[src/rtl/fp16_sched_pkg.sv]
`default_nettype none
// ==========================================================================
// fp16_sched_pkg - shared widths, latency and tag helper for fp16_mul_sched
// Rev 1.0
// ==========================================================================
package fp16_sched_pkg;
    localparam int FP16_DW      = 16;
    localparam int FP16_MUL_LAT = 6;

    typedef logic [FP16_DW-1:0] fp16_t;

    function automatic int tag_width(input int n);
        return (n > 1) ? $clog2(n) : 1;
    endfunction
endpackage
`default_nettype wire

[src/rtl/fp16_mult_wrapper.sv]
`default_nettype none
// ==========================================================================
// fp16_mult_wrapper - FP16 multiply (RNE, subnormals flushed), M_LAT stages
// Rev 1.0
// ==========================================================================
module fp16_mult_wrapper
    import fp16_sched_pkg::*;
#(
    parameter int M_LAT = FP16_MUL_LAT
) (
    input  logic  clk,
    input  logic  rst,
    input  logic  valid_in,
    input  fp16_t i_a,
    input  fp16_t i_b,
    output logic  valid_out,
    output fp16_t o_result
);
    logic [M_LAT-1:0] r_v;
    fp16_t            r_d [M_LAT];

    function automatic fp16_t fp16_mul(input fp16_t a, input fp16_t b);
        logic              s, a_zero, b_zero, a_inf, b_inf, a_nan, b_nan, g, st;
        logic [21:0]       p;
        logic signed [7:0] e;
        logic [10:0]       m;
        logic [11:0]       mr;
        s      = a[15] ^ b[15];
        a_zero = (a[14:10] == 5'd0);
        b_zero = (b[14:10] == 5'd0);
        a_inf  = (a[14:10] == 5'h1f) && (a[9:0] == 10'd0);
        b_inf  = (b[14:10] == 5'h1f) && (b[9:0] == 10'd0);
        a_nan  = (a[14:10] == 5'h1f) && (a[9:0] != 10'd0);
        b_nan  = (b[14:10] == 5'h1f) && (b[9:0] != 10'd0);
        p      = 22'({1'b1, a[9:0]}) * 22'({1'b1, b[9:0]});
        e      = $signed({3'b000, a[14:10]}) + $signed({3'b000, b[14:10]}) - 8'sd15;
        if (p[21]) begin
            m  = p[21:11];
            g  = p[10];
            st = |p[9:0];
            e  = e + 8'sd1;
        end else begin
            m  = p[20:10];
            g  = p[9];
            st = |p[8:0];
        end
        mr = {1'b0, m} + {11'd0, g & (st | m[0])};
        if (mr[11]) begin
            mr = mr >> 1;
            e  = e + 8'sd1;
        end
        if (a_nan || b_nan || (a_inf && b_zero) || (b_inf && a_zero)) fp16_mul = 16'h7E00;
        else if (a_inf || b_inf)                                     fp16_mul = {s, 5'h1f, 10'd0};
        else if (a_zero || b_zero)                                   fp16_mul = {s, 15'd0};
        else if (e >= 8'sd31)                                        fp16_mul = {s, 5'h1f, 10'd0};
        else if (e <= 8'sd0)                                         fp16_mul = {s, 15'd0};
        else                                                         fp16_mul = {s, e[4:0], mr[9:0]};
    endfunction

    always_ff @(posedge clk or negedge rst) begin
        if (!rst) begin
            r_v <= '0;
            for (int k = 0; k < M_LAT; k++) r_d[k] <= '0;
        end else begin
            r_v[0] <= valid_in;
            r_d[0] <= fp16_mul(i_a, i_b);
            for (int k = 1; k < M_LAT; k++) begin
                r_v[k] <= r_v[k-1];
                r_d[k] <= r_d[k-1];
            end
        end
    end

    assign valid_out = r_v[M_LAT-1];
    assign o_result  = r_d[M_LAT-1];
endmodule
`default_nettype wire

[src/rtl/rr_arbiter.sv]
`default_nettype none
// ==========================================================================
// rr_arbiter - one-hot round-robin grant with hold and optional fixed prio 0
// Rev 1.0
// ==========================================================================
module rr_arbiter
    import fp16_sched_pkg::*;
#(
    parameter int NREQ    = 4,
    parameter bit PRIO_EN = 1'b0
) (
    input  logic            clk,
    input  logic            rst,
    input  logic [NREQ-1:0] i_req,
    input  logic            i_hold,
    output logic [NREQ-1:0] o_grant
);
    localparam int TW = tag_width(NREQ);

    logic [TW-1:0]   r_ptr;
    logic [TW-1:0]   w_ptr_nxt;
    logic [NREQ-1:0] w_grant;
    logic            w_found;

    // Scan positions ptr, ptr+1, ... and take the first live request.
    always_comb begin
        w_grant = '0;
        w_found = 1'b0;
        if (!i_hold) begin
            if (PRIO_EN && i_req[0]) begin
                w_grant[0] = 1'b1;
                w_found    = 1'b1;
            end
            for (int k = 0; k < NREQ; k++) begin
                for (int i = 0; i < NREQ; i++) begin
                    if (!w_found && i_req[i] && !(PRIO_EN && i == 0)
                        && (((int'(r_ptr) + k) % NREQ) == i)) begin
                        w_grant[i] = 1'b1;
                        w_found    = 1'b1;
                    end
                end
            end
        end
    end

    // A fixed-priority grant to requester 0 leaves the rotation untouched.
    always_comb begin
        w_ptr_nxt = r_ptr;
        for (int i = 0; i < NREQ; i++) begin
            if (w_grant[i] && !(PRIO_EN && i == 0)) begin
                w_ptr_nxt = TW'((i + 1) % NREQ);
            end
        end
    end

    always_ff @(posedge clk or negedge rst) begin
        if (!rst) begin
            r_ptr <= '0;
        end else begin
            r_ptr <= w_ptr_nxt;
        end
    end

    assign o_grant = w_grant;
endmodule
`default_nettype wire

[src/rtl/fp16_mul_sched.sv]
`default_nettype none
// ==========================================================================
// fp16_mul_sched - shares one pipelined FP16 multiplier among NREQ requesters;
// FP16_SCHED_PRIO_EN gives requester 0 fixed priority. Rev 1.0
// ==========================================================================
module fp16_mul_sched
    import fp16_sched_pkg::*;
#(
    parameter int NREQ  = 4,
    parameter int DW    = FP16_DW,
    parameter int M_LAT = FP16_MUL_LAT
) (
    input  logic               clk,
    input  logic               rst,
    input  logic [NREQ-1:0]    req_valid,
    output logic [NREQ-1:0]    req_ready,
    input  logic [NREQ*DW-1:0] req_a_flat,
    input  logic [NREQ*DW-1:0] req_b_flat,
    input  logic               hold,
    output logic [NREQ-1:0]    rsp_valid,
    output logic [DW-1:0]      rsp_data,
    output logic               busy,
    output logic               err
);
    localparam int TW = tag_width(NREQ);
`ifdef FP16_SCHED_PRIO_EN
    localparam bit c_PRIO_EN = 1'b1;
`else
    localparam bit c_PRIO_EN = 1'b0;
`endif

    logic [NREQ-1:0]  w_grant;
    logic [DW-1:0]    w_a, w_b;
    logic [TW-1:0]    w_tag;
    logic             r_vin;
    logic [DW-1:0]    r_a, r_b;
    logic [TW-1:0]    r_tag_in;
    logic [M_LAT-1:0] r_tp_v;
    logic [TW-1:0]    r_tp_tag [M_LAT];
    logic             w_mul_vout;
    fp16_t            w_mul_res;
    logic             w_retire;
    logic [NREQ-1:0]  r_rsp_valid;
    logic [DW-1:0]    r_rsp_data;
    logic             r_err;

    rr_arbiter #(
        .NREQ    (NREQ),
        .PRIO_EN (c_PRIO_EN)
    ) u_arb (
        .clk     (clk),
        .rst     (rst),
        .i_req   (req_valid),
        .i_hold  (hold),
        .o_grant (w_grant)
    );

    assign req_ready = w_grant;

    always_comb begin
        w_a   = '0;
        w_b   = '0;
        w_tag = '0;
        for (int i = 0; i < NREQ; i++) begin
            if (w_grant[i]) begin
                w_a   = req_a_flat[(i+1)*DW-1 -: DW];
                w_b   = req_b_flat[(i+1)*DW-1 -: DW];
                w_tag = TW'(i);
            end
        end
    end

    always_ff @(posedge clk or negedge rst) begin
        if (!rst) begin
            r_vin    <= 1'b0;
            r_a      <= '0;
            r_b      <= '0;
            r_tag_in <= '0;
        end else begin
            r_vin <= |w_grant;
            if (|w_grant) begin
                r_a      <= w_a;
                r_b      <= w_b;
                r_tag_in <= w_tag;
            end
        end
    end

    fp16_mult_wrapper #(
        .M_LAT (M_LAT)
    ) u_mul (
        .clk       (clk),
        .rst       (rst),
        .valid_in  (r_vin),
        .i_a       (r_a),
        .i_b       (r_b),
        .valid_out (w_mul_vout),
        .o_result  (w_mul_res)
    );

    // The tag pipe mirrors the multiplier depth so its last stage names the owner.
    assign w_retire = w_mul_vout & r_tp_v[M_LAT-1];

    always_ff @(posedge clk or negedge rst) begin
        if (!rst) begin
            r_tp_v      <= '0;
            for (int k = 0; k < M_LAT; k++) r_tp_tag[k] <= '0;
            r_rsp_valid <= '0;
            r_rsp_data  <= '0;
            r_err       <= 1'b0;
        end else begin
            r_tp_v[0]   <= r_vin;
            r_tp_tag[0] <= r_tag_in;
            for (int k = 1; k < M_LAT; k++) begin
                r_tp_v[k]   <= r_tp_v[k-1];
                r_tp_tag[k] <= r_tp_tag[k-1];
            end
            r_rsp_valid <= w_retire ? (NREQ'(1) << r_tp_tag[M_LAT-1]) : '0;
            if (w_mul_vout) r_rsp_data <= w_mul_res;
            if (w_mul_vout ^ r_tp_v[M_LAT-1]) r_err <= 1'b1;
        end
    end

    assign rsp_valid = r_rsp_valid;
    assign rsp_data  = r_rsp_data;
    assign err       = r_err;
    assign busy      = (|r_tp_v) | r_vin | (|r_rsp_valid);
endmodule
`default_nettype wire
[config.mk]
export PLATFORM = ihp-sg13g2
export DESIGN_NAME = fp16_mul_sched
export DESIGN_NICKNAME = d
export VERILOG_FILES = /design/src/rtl/fp16_sched_pkg.sv /design/src/rtl/fp16_mult_wrapper.sv /design/src/rtl/rr_arbiter.sv /design/src/rtl/fp16_mul_sched.sv
export SDC_FILE = /design/constraint.sdc
export NUM_CORES = 1
export LEC_CHECK = 0
export ABC_AREA = 1
export BUFFER_PORTS_ARGS = -buffer_cell sg13g2_buf_2
export CORE_ASPECT_RATIO = 1.5
export CORE_UTILIZATION = 54
export CTS_BUF_LIST = sg13g2_buf_2
export CTS_CLUSTER_DIAMETER = 150
export DETAILED_ROUTE_END_ITERATION = 8
export PLACE_DENSITY = 0.75
export REMOVE_ABC_BUFFERS = 1
export SYNTH_ARGS = -nofsm -noshare
export SYNTH_HDL_FRONTEND = slang
export SYNTH_HIERARCHICAL = 1
export SYNTH_SLANG_ARGS = --single-unit
[constraint.sdc]
create_clock -name clk -period 8 [get_ports clk]
set_input_delay 0.4 -clock clk [delete_from_list [all_inputs] [get_ports clk]]
set_output_delay 0.4 -clock clk [all_outputs]
set_load 0.01 [all_outputs]
== Word-level counts from Yosys, hierarchy flattened ==
Index checks and enable logic that the tools add are counted.
Cells by class
  add/subtract/negate cells: 8
  multiply operators: 1
  order comparisons: 2
  eq/ne operators: 14
  shift operators: 1
  muxes and demuxes: 73
  bitwise logic cells: 10
  reduce and logical (&&, ||, !) cells: 76
Operators with widths (count)
  16-bit two-way mux: 9
  32-bit zero test: 4
  15-bit two-way mux: 4
  1-bit two-way mux: 48
  1-bit logical AND: 37
  11-bit by 11-bit multiplier with 22-bit output: 1
  10-bit zero test: 2
  10-bit nonzero test: 2
  3-bit == test, second input constant: 6
  8-bit by 2-bit adder with 8-bit output, second input constant: 2
  8-bit two-way mux: 2
  1-bit zero test: 15
  11-bit by 1-bit adder with 12-bit output: 1
  2-bit two-way mux: 6
  11-bit two-way mux: 1
  5-bit == test, second input constant: 2
  5-bit zero test: 2
  10-bit two-way mux: 1
  10-bit OR reduction: 1
  3-bit by 2-bit == test with 1-bit output, second input constant: 3
  9-bit OR reduction: 1
  8-bit by 6-bit >= comparator with 1-bit output, second input constant: 1
  8-bit by 1-bit <= comparator with 1-bit output, second input constant: 1
  4-bit two-way mux: 2
  other kinds (16): 31
Storage, ports and cells
  register bits: 178
  logic and storage cells: 207

== Logic depth before layout (Yosys ltp) ==
Gate-level depths: netlist of run 1.
  depth in word-level cells: 83
  mapped depth: 52
  gate-level depth less buffers: 52

== By module ==
The synthesis of run 1 kept the hierarchy.
Modules (own cells, without submodules)
  fp16_mult_wrapper: instances 1, cells each 1291, area each 16267.5 µm²
  fp16_mul_sched: instances 1, cells each 432, area each 6916.5 µm²
  rr_arbiter: instances 1, cells each 70, area each 678.6 µm²

== Worst setup path after synthesis of run 1 ==
No wires, ideal clock.
  path type: register to register
  from: register r_a[4]
  to: register u_mul/r_d[80] (netlist bit)
  setup time: 126 ps
  arrival time: 3693 ps
  data required time: 7874 ps
  path slack: 4181 ps
  stages on the path, launching flop included: 40
  clock period less this slack: 3819 ps
  cells stage by stage: dfrbpq_1 -> buf_16 -> nand2_1 -> inv_1 -> nand3_1 -> and2_2 -> xnor2_1 -> xor2_1 -> xor2_1 -> xor2_1 -> xor2_1 -> xnor2_1 -> xor2_1 -> nor2_2 -> nand2b_2 -> nor2_2 -> nand2_2 -> nand2_2 -> (+4 left out) -> nand2_2 -> nand2_2 -> nand2_1 -> nand2_2 -> nand3_1 -> nor3_2 -> nand4_1 -> nor3_2 -> nand3_1 -> nor2b_2 -> nand2_2 -> nand2_2 -> nand2_2 -> inv_2 -> nand2_2 -> nor2_2 -> inv_4 -> nor3_2
On the way
  longest elaborated chain between the ends: 13
RTL lines
  from (decl): RTL line fp16_mul_sched.sv:36  | logic [DW-1:0] r_a, r_b;
  from (signal assigned): RTL line fp16_mul_sched.sv:82  | r_a <= w_a;
  11-bit by 11-bit multiplier with 22-bit output: RTL line fp16_mult_wrapper.sv:35  | p = 22'({1'b1, a[9:0]}) * 22'({1'b1, b[9:0]});
  10-bit OR reduction / 9-bit OR reduction (equally long branches): RTL line fp16_mult_wrapper.sv:40, fp16_mult_wrapper.sv:45
  1-bit two-way mux: RTL line fp16_mult_wrapper.sv:37  | if (p[21]) begin
  1-bit OR: RTL line fp16_mult_wrapper.sv:47  | mr = {1'b0, m} + {11'd0, g & (st | m[0])};
  1-bit AND: RTL line fp16_mult_wrapper.sv:47
  11-bit by 1-bit adder with 12-bit output: RTL line fp16_mult_wrapper.sv:47
  8-bit two-way mux: RTL line fp16_mult_wrapper.sv:48  | if (mr[11]) begin
  8-bit by 1-bit <= comparator with 1-bit output: RTL line fp16_mult_wrapper.sv:56  | else if (e <= 8'sd0) fp16_mul = {s, 15'd0};
  15-bit two-way mux: RTL line fp16_mult_wrapper.sv:56
  15-bit two-way mux: RTL line fp16_mult_wrapper.sv:55  | else if (e >= 8'sd31) fp16_mul = {s, 5'h1f, 10'd0};
  15-bit two-way mux: RTL line fp16_mult_wrapper.sv:54  | else if (a_zero || b_zero) fp16_mul = {s, 15'd0};
  15-bit two-way mux: RTL line fp16_mult_wrapper.sv:53  | else if (a_inf || b_inf) fp16_mul = {s, 5'h1f, 10'd0};
  16-bit two-way mux (*): RTL line fp16_mult_wrapper.sv:52  | if (a_nan || b_nan || (a_inf && b_zero) || (b_inf && a_zero)) fp16_mul = 16'h7E00;
  to (signal, indexed assignment): RTL line fp16_mult_wrapper.sv:69  | r_d[k] <= r_d[k-1];
  to (decl): RTL line fp16_mult_wrapper.sv:20  | fp16_t r_d [M_LAT];
Mark *: on every way between the ends. The rest lies on a longest branch, timed or not.
A chain may end at the register's enable or synchronous reset.

== Final worst setup path of run 1 ==
  from: register r_a[2]
  to: register u_mul/r_d[80] (netlist bit)
Same word-level chain as after synthesis.

==> summary.md, run 1 <==
| Metric | Value |
|---|---|
| Status | complete, but fails checks |
| Violated checks | max-fanout violations |
| GRT Util Overall | 0.0904 |
| Worst setup EP type | register |
| Final GP Congestion | roughly 0.62 |
| Final Skew | between 0.03 and 0.04 ns |
| Top sig layer | Metal4 |
| First-pass GRT wire length | 66300 µm |
| CTS tree | done |
| Max-fanout violation count | 1 |
| Final Hold Vio Count | 0 |
| Worst path max stage delay | roughly 0.29 ns |
| Input/output buffers | between 150 and 200 |
| H-tree Lvls | 5 |
| R2r setup slk | about 3.1 ns |
| Nets | 2162 |
| Largest net degree at the start of global routing | 17 |
| WL/cell | 20.1 µm |
| Tap cells | 0 |
| Die X-Extent | 207 µm |
| Post-route minimum period | 4.92 ns |
| Max-cap violations | 0 |
| Antenna Cells | 0 |
| Synthesized cell area | about 24000 µm² |
| # hold bufs at CTS | 0 |
| Arrival time at the worst endpoint | 5.21 ns |
| Crit path max fanout | 8 |
| Initial Util | 0.550 |
| Peak Freq | 203 MHz |
| # IOs | between 150 and 200 |
| Commonest non-fill, non-tap cell in the layout | nand2_1 |
| Worst-Margin Slew | 0.377 ns |
| Rows | 67 |
| Distinct cells, synth | 36 |
| Later-pin clock latency in the skew report | 0.45 ns |
| Wirelength, routed | 41100 µm |
| Antenna-violating nets left | 0 |
| Slowest CP cell | dfrbpq_1 |
| Post-Syn Instances | 1793 |
| Max-slew headroom | 0.849 |
| Initial antenna violation count | 1 |
| Synth Warn # | 5 |
| Final setup fails | 0 |
| Post-CTS sizing | 0 |
| Most frequent cells in the layout | nand2_1, buf_2, inv_1 |
| Setup bufs post-CTS | 0 |
| Core area | 43400 µm² |
| 1st-pass router iterations | 5 |
| CTS sink count | 178 |
| Ys flop type | dfrbpq_1 |
| Die Y | 292 µm |
| Vias in the first global route | 11200 |
| #FFs+latches synth | 178 |
| DR vias | 11500 |
| Area grow syn2layout | 6.43% |
| WL Metal4 | between 1500 and 2000 µm |
| Vias/cell | 5.64 |
| Avg Inst Size Synth | 13.3 µm² |
| DP HPWL | 34300 µm |
| Overflow after GRT | 0 |
| Die Area | slightly above 60000 µm² |
| Sequential share of the synthesized area | 0.365 |
| Critical path's most frequent cell | nand2_2 |
| Unrepaired setup endpoints after global routing | false |
| WL Metal2 | roughly 22000 µm |
| Worst-path clk slew | about 0.090 ns |
| Worst setup SP type | register |
| DR iter-0 viols | 575 |
| Final Max Tran Viols | 0 |
| Setup_tns | 0 ns |
| Hold Crit Class | register to register |
| Share of cells above drive strength 1 | 0.194 |
| DR WL Metal3 | 17300 µm |
| Num CTS Buffers | 49 |
| # DRC | 0 |
| Critical path type | register to register |
| Clock Tree Buf Depth | 3 |
| Final period util | 0.615 |
| CTS Root Cell | buf_2 |
| Critical Path RT | ~8.3 ns |
-- synth_stat cells, types with 3 or more instances --
cell type / count / share of area
a21o_1: 9 / 0.0048
a21oi_1: 51 / 0.019
a21oi_2: 13 / 0.0079
a221oi_1: 3 / 0.0018
a22oi_1: 11 / 0.0050
and2_1: 15 / 0.0057
buf_1: 29 / 0.0088
buf_16: 8 / 0.015
buf_2: 11 / 0.0042
buf_4: 5 / 0.0030
buf_8: 15 / 0.015
dfrbpq_1: 178 / 0.37
inv_1: 179 / 0.041
inv_2: 9 / 0.0027
inv_4: 3 / 0.0014
mux2_1: 16 / 0.012
nand2_1: 475 / 0.14
nand2_2: 91 / 0.042
nand2b_1: 31 / 0.012
nand2b_2: 6 / 0.0036
nand3_1: 180 / 0.068
nand3b_1: 3 / 0.0016
nand4_1: 8 / 0.0036
nor2_1: 84 / 0.026
nor2_2: 14 / 0.0064
nor2b_1: 60 / 0.023
nor2b_2: 33 / 0.018
nor3_1: 10 / 0.0038
nor3_2: 15 / 0.010
nor4_1: 11 / 0.0050
o21ai_1: 45 / 0.017
or2_1: 5 / 0.0019
xnor2_1: 109 / 0.066
xor2_1: 56 / 0.034
-- metal layers --
metal   up-vias  GRT usage
Metal1     6235          -
Metal2     4988      0.228
Metal3      268      0.140
Metal4        0    0.00231
Metal5        -          0
-- stage by stage --
| step | hold slack, ns | setup WS, ns | area, µm² | instances | utilization |
|---|---|---|---|---|---|
| floorplan | 0.184 | 4.04 | 22800 | 1725 | - |
| global placement | 0.184 | 3.31 | 24900 | 1976 | 0.573 |
| detailed placement | 0.184 | 3.14 | 24900 | 1976 | 0.573 |
| CTS | 0.171 | 3.11 | 25400 | 2039 | 0.585 |
| global route | 0.128 | 2.54 | 25400 | 2039 | 0.585 |
| finish | 0.185 | 3.08 | 25400 | 2039 | 0.585 |
-- kinds of logic after synthesis --
family          after synthesis  synth area share
buf+inv                     259            0.0910
xor+xnor                    165             0.100
mux                          16            0.0122
flops                       178             0.365
compound gates              132            0.0560
simple gates               1043             0.375
-- state kept, by name, summed over array words and instances, names as in the netlist --
| name | count |
|---|---|
| u_mul/r_v | 6 |
| err | 1 |
| u_arb/r_ptr | 2 |
| r_a | 16 |
| rsp_data | 16 |
| u_mul/o_result | 16 |
| r_vin | 1 |
| rsp_valid | 4 |
| u_mul/r_d | 80 |
| r_tag_in | 2 |
| r_tp_tag | 12 |
| r_tp_v | 6 |
| r_b | 16 |
-- final cells by class --
class | count | area (µm²)
clock buffer | 49 | 445
clock inverter | 14 | 76.2
fill | 2431 | 18000
inverter | 191 | 1070
multi-input combinational | 1356 | 13000
sequential | 178 | 8720
timing repair buffer | 251 | 2110
-- path summary, 6_finish.rpt --
kind | depth (start not counted) | startpoint | end
max | 46 | r_a[2] | u_mul/r_d[80]
max reg2reg | 46 | r_a[2] | u_mul/r_d[80]
min reg2reg | 0 | u_mul/r_d[80] | u_mul/r_d[64]
min in group asynchronous | 2 | rst | u_mul/o_result[0]
max in group asynchronous | 7 | rst | r_a[6]
min | 0 | u_mul/r_d[80] | u_mul/r_d[64]
-- worst max-delay path: cells and delay by family, from the launching register on --
family / cells / cell delay [ns]
XOR/XNOR: 1 / 0.14
flip-flops: 1 / 0.29
AND/OR/NAND/NOR: 39 / 3.49
buffers and inverters: 5 / 0.66
AO/OA/AOI/OAI: 1 / 0.15
Power of run 1 is left out: the tool's default activity adds up to more than one toggle a clock period on the data nets, which glitch-free logic cannot reach.
==> inputs of run 2 (changes only) <==
==> constraint.sdc (replaced) <==
create_clock -name clk -period 4.85 [get_ports clk]
set_input_delay 0.2425 -clock clk [delete_from_list [all_inputs] [get_ports clk]]
set_output_delay 0.2425 -clock clk [all_outputs]
set_load 0.01 [all_outputs]
==> run 2 against run 1 <==
  * The run still ends with max-fanout violations unresolved
  * Fmax rose by 10%
  * Worst hold slack got worse by 0.13 ns
  * Register-to-register slack got worse by 2.7 ns
  * Highest routed layer is now Metal5
  * Clock skew fell by 0.0055 ns
  * Critical endpoint is now u_mul/r_d[87]
  * Die area did not move
  * Worst setup slack got worse by 2.7 ns
  * Global-route usage rose by 0.25 points
  * Wire length rose by 3.6%
  * Critical path depth rose by 1
  * Clock-buffer cell count did not move
  * Utilization rose by 2.0 points
==> summary.md, run 2 (synthesis gave the netlist of run 1 again) <==
| Metric | Value |
|---|---|
| Critical path type | register to register |
| Peak Freq | 224 MHz (+10%) |
| Top sig layer | Metal5 |
| Worst path max stage delay | 0.26 ns (-0.03 ns) |
| Arrival time at the worst endpoint | 4.78 ns (-0.43 ns) |
| Final setup fails | 0 (unchanged) |
| Max-cap violations | 0 (unchanged) |
| Tap cells | 0 (unchanged) |
| Top reg by flops | u_mul/r_d |
| Area grow syn2layout | 10.1% |
| Status | complete, but fails checks |
| Vias/cell | 5.64 (+0.15%) |
| Initial antenna violation count | 0 (-1) |
| DR WL Metal3 | 17300 µm (about the same) |
| Share of cells above drive strength 1 | 0.208 (+0.0145) |
| Antenna-violating nets left | 0 (unchanged) |
| Final GP Congestion | 0.610 (-1.5%) |
| Final Max Tran Viols | 0 (unchanged) |
| Die Area | 60400 µm² (unchanged) |
| Overflow after GRT | 0 (unchanged) |
| WL Metal4 | 2220 µm (+35%) |
| Placed cells | 1982 (+0.30%) |
| Hold_sp | req_a_flat[15] |
| DP HPWL | 34600 µm (+0.60%) |
| Num CTS Buffers | 49 (unchanged) |
| Most frequent cells in the layout | nand2_1, buf_2, inv_1 |
| Worst flop-to-flop path startpoint | r_b[7] |
| Critical path's most frequent cell | nand2_2 |
| DR iter-0 viols | 725 (+26%) |
| Input/output buffers | 160 (unchanged) |
| Antenna Cells | 0 (unchanged) |
| 1st-pass router iterations | 5 (unchanged) |
| Final period util | 0.921 (+0.306) |
| Cells on worst reg2reg path | 47 (+2.2%) |
| Critical Path RT | 5.16 ns (-3.13 ns) |
| Initial Util | 0.550 (unchanged) |
| # IOs | 161 (unchanged) |
| Setup_tns | 0 ns (unchanged) |
| Clock Tree Buf Depth | 3 (unchanged) |
| Core area | 43400 µm² (unchanged) |
| Max reg flops | 80 (unchanged) |
| Worst setup SP type | register |
| Slowest CP cell | dfrbpq_2 |
| DR vias | 11800 (+3.1%) |
| Commonest non-fill, non-tap cell in the layout | nand2_1 |
| Hold depth | 4 (+4) |
| Max-slew headroom | 0.840 (-0.00974) |
| CTS Root Cell | buf_2 |
| Final Hold Vio Count | 0 (unchanged) |
| Nets | 2222 (+2.8%) |
| Hold Crit Class | primary input to register |
| CTS sink count | 178 (unchanged) |
| Vias in the first global route | 11500 (+2.4%) |
| Largest net degree at the start of global routing | 17 (unchanged) |
| GRT Util Overall | 0.0929 (+0.00251) |
| Max-fanout violation count | 1 (unchanged) |
| Wirelength, routed | 42600 µm (+3.6%) |
| Placed inst area | 25000 µm² (+0.38%) |
| Rows | 67 (unchanged) |
| Post-route minimum period | 4.47 ns (-0.454 ns) |
| H-tree Lvls | 5 (unchanged) |
| Finished Layout Cells | 2099 (+2.9%) |
| Die X-Extent | 207 µm (unchanged) |
| Final Util | 0.605 (+0.0200) |
| Worst-Margin Slew | 0.402 ns (+0.0244 ns) |
| Violated checks | max-fanout violations |
| R2r setup slk | 0.38 ns (-2.70 ns) |
| Worst setup EP type | register |
| Post-layout instance area | 26300 µm² (+3.4%) |
| CTS tree | done |
| Die Y | 292 µm (unchanged) |
| WL Metal2 | 23000 µm (+4.1%) |
| Later-pin clock latency in the skew report | 0.46 ns (about the same) |
| Worst-path clk slew | 0.07 ns (-0.02 ns) |
| Worst R2R End | u_mul/r_d[87] |
| Final Skew | 0.0279 ns (-0.00545 ns) |
| WL/cell | 20.3 µm (+0.69%) |
| Crit path max fanout | 8 (unchanged) |
| # DRC | 0 (unchanged) |
| First-pass GRT wire length | 68100 µm (+2.7%) |
| Min-Delay Endpoint | r_a[15] |
## run 2: changes by cell type in the layout (fill, tap and decap cells not counted), moves of 2 or more
cell,previous run,this run
buf_2,209,221
buf_8,0,2
dfrbpq_2,0,13
buf_1,91,98
dfrbpq_1,178,165
dlygate4sd3_1,0,29
nand2_1,475,473
nand2_2,91,93
buf_4,0,10
## run 2: area by class of cell
class / count / area (µm²)
flip-flops and latches: 178 / 8740
multi-input cells: 1356 / 13000
clock buffers: 49 / 445
clock inverters: 14 / 76.2
fillers: 2389 / 17100
repair buffers: 311 / 2940
inverters: 191 / 1070
## run 2: worst max-delay path by stage
stage,from,end,depth (start not counted)
6_report,r_b[7],u_mul/r_d[87],47
3_5_place_dp,r_a[5],u_mul/r_d[87],47
5_1_grt,r_a[0],u_mul/r_d[87],51
3_3_place_gp,r_a[5],u_mul/r_d[81],47
4_1_cts,r_a[5],u_mul/r_d[87],47
2_1_floorplan,r_b[9],u_mul/r_d[80],38
## run 2: stage by stage
stage | hold slack [ns] | setup slack, ns
6_report | 0.0575 | 0.384
5_1_grt | 0.000426 | -0.0249
4_1_cts | 0.0107 | 0.00965
3_5_place_dp | 0.184 | 0.0605
3_3_place_gp | 0.184 | 0.218
2_1_floorplan | 0.184 | 0.895
## run 2: worst max-delay path, delay by kind of cell, from the launching register on
kind | cells | cell delay [ns]
flops | 1 | 0.26
xor+xnor | 2 | 0.31
compound gates | 2 | 0.29
buf+inv | 6 | 0.60
simple gates | 37 | 2.91
## run 2: what timing repair did
| action | in CTS | in global routing |
|---|---|---|
| setup endpoints to repair | 0 | 15 |
| setup buffers | 0 | 25 |
| gates resized for setup | 0 | 32 |
| hold endpoints to repair | 0 | 23 |
| hold buffers | 0 | 29 |
## run 2: routing by layer
| metal | global-route usage | vias to the layer above |
|---|---|---|
| Metal1 | - | 6352 |
| Metal2 | 0.238 | 5139 |
| Metal3 | 0.141 | 351 |
| Metal4 | 0.00159 | 5 |
| Metal5 | 0 | - |
Power of run 2 is left out for the same reason.
==> inputs of run 3 (changes only) <==
--- a/config.mk
+++ b/config.mk
@@ -5,14 +5,13 @@
 export SDC_FILE = /design/constraint.sdc
 export NUM_CORES = 1
 export LEC_CHECK = 0
-export ABC_AREA = 1
 export BUFFER_PORTS_ARGS = -buffer_cell sg13g2_buf_2
 export CORE_ASPECT_RATIO = 1.5
 export CORE_UTILIZATION = 54
 export CTS_BUF_LIST = sg13g2_buf_2
 export CTS_CLUSTER_DIAMETER = 150
 export DETAILED_ROUTE_END_ITERATION = 8
-export PLACE_DENSITY = 0.75
+export PLACE_DENSITY = 0.74
 export REMOVE_ABC_BUFFERS = 1
 export SYNTH_ARGS = -nofsm -noshare
 export SYNTH_HDL_FRONTEND = slang
==> run 3 against run 2 <==
  * The run still ends with max-fanout violations unresolved
  * First-iteration DRC count up 77%
  * Die area up 14%
  * Clock skew up 0.0092 ns
  * Clock-buffer cell count unchanged
  * Largest cell class unchanged
==> summary.md, run 3 <==
| Metric | Value |
|---|---|
| Peak Freq | 212 MHz (-5.3%) |
| # DRC | 0 (unchanged) |
| Cell accounting for the most synthesized area | dfrbpq_1 |
| Post-Syn Instances | 2015 (+12%) |
| Final Util | 0.604 (-0.00130) |
| Setup_tns | 0 ns (unchanged) |
| Kind of cell adding the most delay to the critical path | simple AND/OR/NAND/NOR gates |
| Later-pin clock latency in the skew report | 0.46 ns (about the same) |
| Core area | 50200 µm² (+16%) |
| Commonest non-fill, non-tap cell in the layout | buf_1 |
| Die Area | 68700 µm² (+14%) |
| # IOs | 161 (unchanged) |
| Initial antenna violation count | 0 (unchanged) |
| Die X-Extent | 220 µm (+6.4%) |
| Critical path type | register to register |
| Max-cap violations | 0 (unchanged) |
| Share of cells above drive strength 1 | 0.141 (-0.0674) |
| Yosys top cell area share | 0.315 (-0.0504) |
| H-tree Lvls | 5 (unchanged) |
| Final period util | 0.972 (+0.0511) |
| Wirelength, routed | 59200 µm (+39%) |
| Area grow syn2layout | 9.44% |
| Synth Warn # | 5 (unchanged) |
| Worst-path clk slew | 0.08 ns (about the same) |
| Most frequent cells in the layout | buf_1, buf_2, nand2_1 |
| Input/output buffers | 160 (unchanged) |
| Worst hold slack | 0.0449 ns (-0.0126 ns) |
| Synth area leaders | dfrbpq_1, xnor2_1, a21oi_1 |
| Buf/Inv on CP | 7 (+1) |
| Hold Crit Class | primary input to register |
| Worst setup SP type | register |
| Max-fanout violation count | 1 (unchanged) |
| Distinct cells, synth | 39 (+8.3%) |
| Final setup fails | 0 (unchanged) |
| 1st-pass router iterations | 5 (unchanged) |
| Antenna-violating nets left | 0 (unchanged) |
| Num CTS Buffers | 49 (unchanged) |
| DR vias | 15700 (+32%) |
| Antenna Cells | 0 (unchanged) |
| Largest net degree at the start of global routing | 17 (unchanged) |
| Final Hold Vio Count | 0 (unchanged) |
| CTS tree | done |
| Top reg by flops | u_mul/r_d |
| Fillers | 2763 (+16%) |
| Synth top cells by count | nand2_1, a21oi_1, dfrbpq_1 |
| CTS Root Cell | buf_2 |
| Max-slew headroom | 0.798 (-0.0413) |
| Worst setup EP type | register |
| Critical path's most frequent cell | buf_1 |
| Slowest CP cell | a21oi_1 |
| Final GP Congestion | 0.513 (-16%) |
| Post-route minimum period | 4.71 ns (+0.248 ns) |
| Arrival time at the worst endpoint | 5.02 ns (+0.24 ns) |
| Synthesized cell area | 27700 µm² (+16%) |
| Max reg flops | 80 (unchanged) |
| CTS sink count | 178 (unchanged) |
| Vias/cell | 6.61 (+17%) |
| Worst path max stage delay | 0.34 ns (+0.08 ns) |
| Clock Tree Buf Depth | 3 (unchanged) |
| Die Y | 312 µm (+6.8%) |
| Final Skew | 0.0371 ns (+0.00921 ns) |
| Ys flop type | dfrbpq_1 |
| Avg Inst Size Synth | 13.7 µm² (+3.2%) |
| Vias in the first global route | 13700 (+20%) |
| GRT Util Overall | 0.107 (+0.0145) |
| DR iter-0 viols | 1285 (+77%) |
| Sequential share of the synthesized area | 0.315 (-0.0504) |
| Overflow after GRT | 0 (unchanged) |
| Nets | 2496 (+12%) |
| Critical Path RT | 5.16 ns (about the same) |
| WL/cell | 24.9 µm (+23%) |
| Worst-Margin Slew | 0.506 ns (+0.104 ns) |
| First-pass GRT wire length | 89900 µm (+32%) |
| Top-count cell post-synth | nand2_1 |
| Violated checks | max-fanout violations |
| Status | complete, but fails checks |
| Rows | 72 (+7.5%) |
| Initial Util | 0.552 (+0.00197) |
| Crit path max fanout | 8 (unchanged) |
| Final Max Tran Viols | 0 (unchanged) |
| #FFs+latches synth | 178 (unchanged) |
| DP HPWL | 47200 µm (+37%) |
| Tap cells | 0 (unchanged) |
run 3: cell count changes in the layout (fill, tap and decap cells not counted), moves of 42 or more:
cell,previous run,this run
a21o_1,9,63
a21oi_1,50,187
a221oi_1,3,75
buf_1,98,274
buf_2,221,269
inv_1,193,59
nand2_1,473,234
nand2_2,93,5
nand3_1,180,56
nand3b_1,3,45
nor2_1,83,154
o21ai_1,45,123
run 3: stage by stage:
step	cell area, µm²	std cells	setup slack (ns)
global route	30300	2373	-0.141
detailed placement	28500	2199	0.0597
finish	30300	2373	0.136
global placement	28500	2199	0.161
floorplan	25200	1792	-0.223
CTS	29100	2262	0.00650
run 3: path summary, 6_finish.rpt:
kind | depth (start not counted) | endpoint | slack [ns] | from
max | 29 | u_mul/r_d[82] | 0.14 | r_a[3]
min | 3 | r_a[6] | 0.04 | req_a_flat[6]
max reg2reg | 29 | u_mul/r_d[82] | 0.14 | r_a[3]
min reg2reg | 0 | u_mul/r_d[22] | 0.17 | u_mul/r_d[38]
max in group asynchronous | 6 | rsp_data[6] | 3.43 | rst
min in group asynchronous | 2 | u_arb/r_ptr[0] | 0.39 | rst
run 3: area by class of cell:
| class | count | area (µm²) | area share |
|---|---|---|---|
| multi-input cells | 1566 | 16400 | 0.541 |
| flip-flops and latches | 178 | 8740 | 0.289 |
| repair buffers | 518 | 4380 | 0.145 |
| clock buffers | 49 | 445 | 0.0147 |
| inverters | 48 | 267 | 0.00880 |
| clock inverters | 14 | 76.2 | 0.00252 |
run 3: layer usage:
layer / share of wire / up-vias / wire (µm) / global-route usage
Metal4: 0.095 / 2 / 5620 / 0.0122
Metal5: 0.00020 / - / 12 / 0
Metal3: 0.34 / 798 / 20300 / 0.129
Metal1: - / 7792 / - / -
Metal2: 0.56 / 7096 / 33200 / 0.309
run 3: kinds of logic (layout without fill, tap and decap cells):
logic type                after synthesis  count (layout)  share of synthesized area
buffers and inverters                 271             629                     0.0978
DFF                                   178             178                      0.315
xor gates and xnor gates              193             193                      0.101
AOI/OAI and AO/OA                     507             507                      0.193
and+or+nand+nor                       828             828                      0.268
muxes                                  38              38                     0.0249
run 3: what timing repair did:
action	4_1_cts	5_1_grt
setup buffers	0	91
gates resized for setup	1	60
hold buffers	0	20
endpoints found under the setup margin	2	15
hold endpoints to repair	0	14
pin swaps	0	62
run 3: tightest hold or removal path: cells and delay by family:
kind | cells | cell delay [ns]
AO/OA/AOI/OAI | 2 | 0.15
buffers and inverters | 1 | 0.05
Power of run 3 is left out for the same reason.
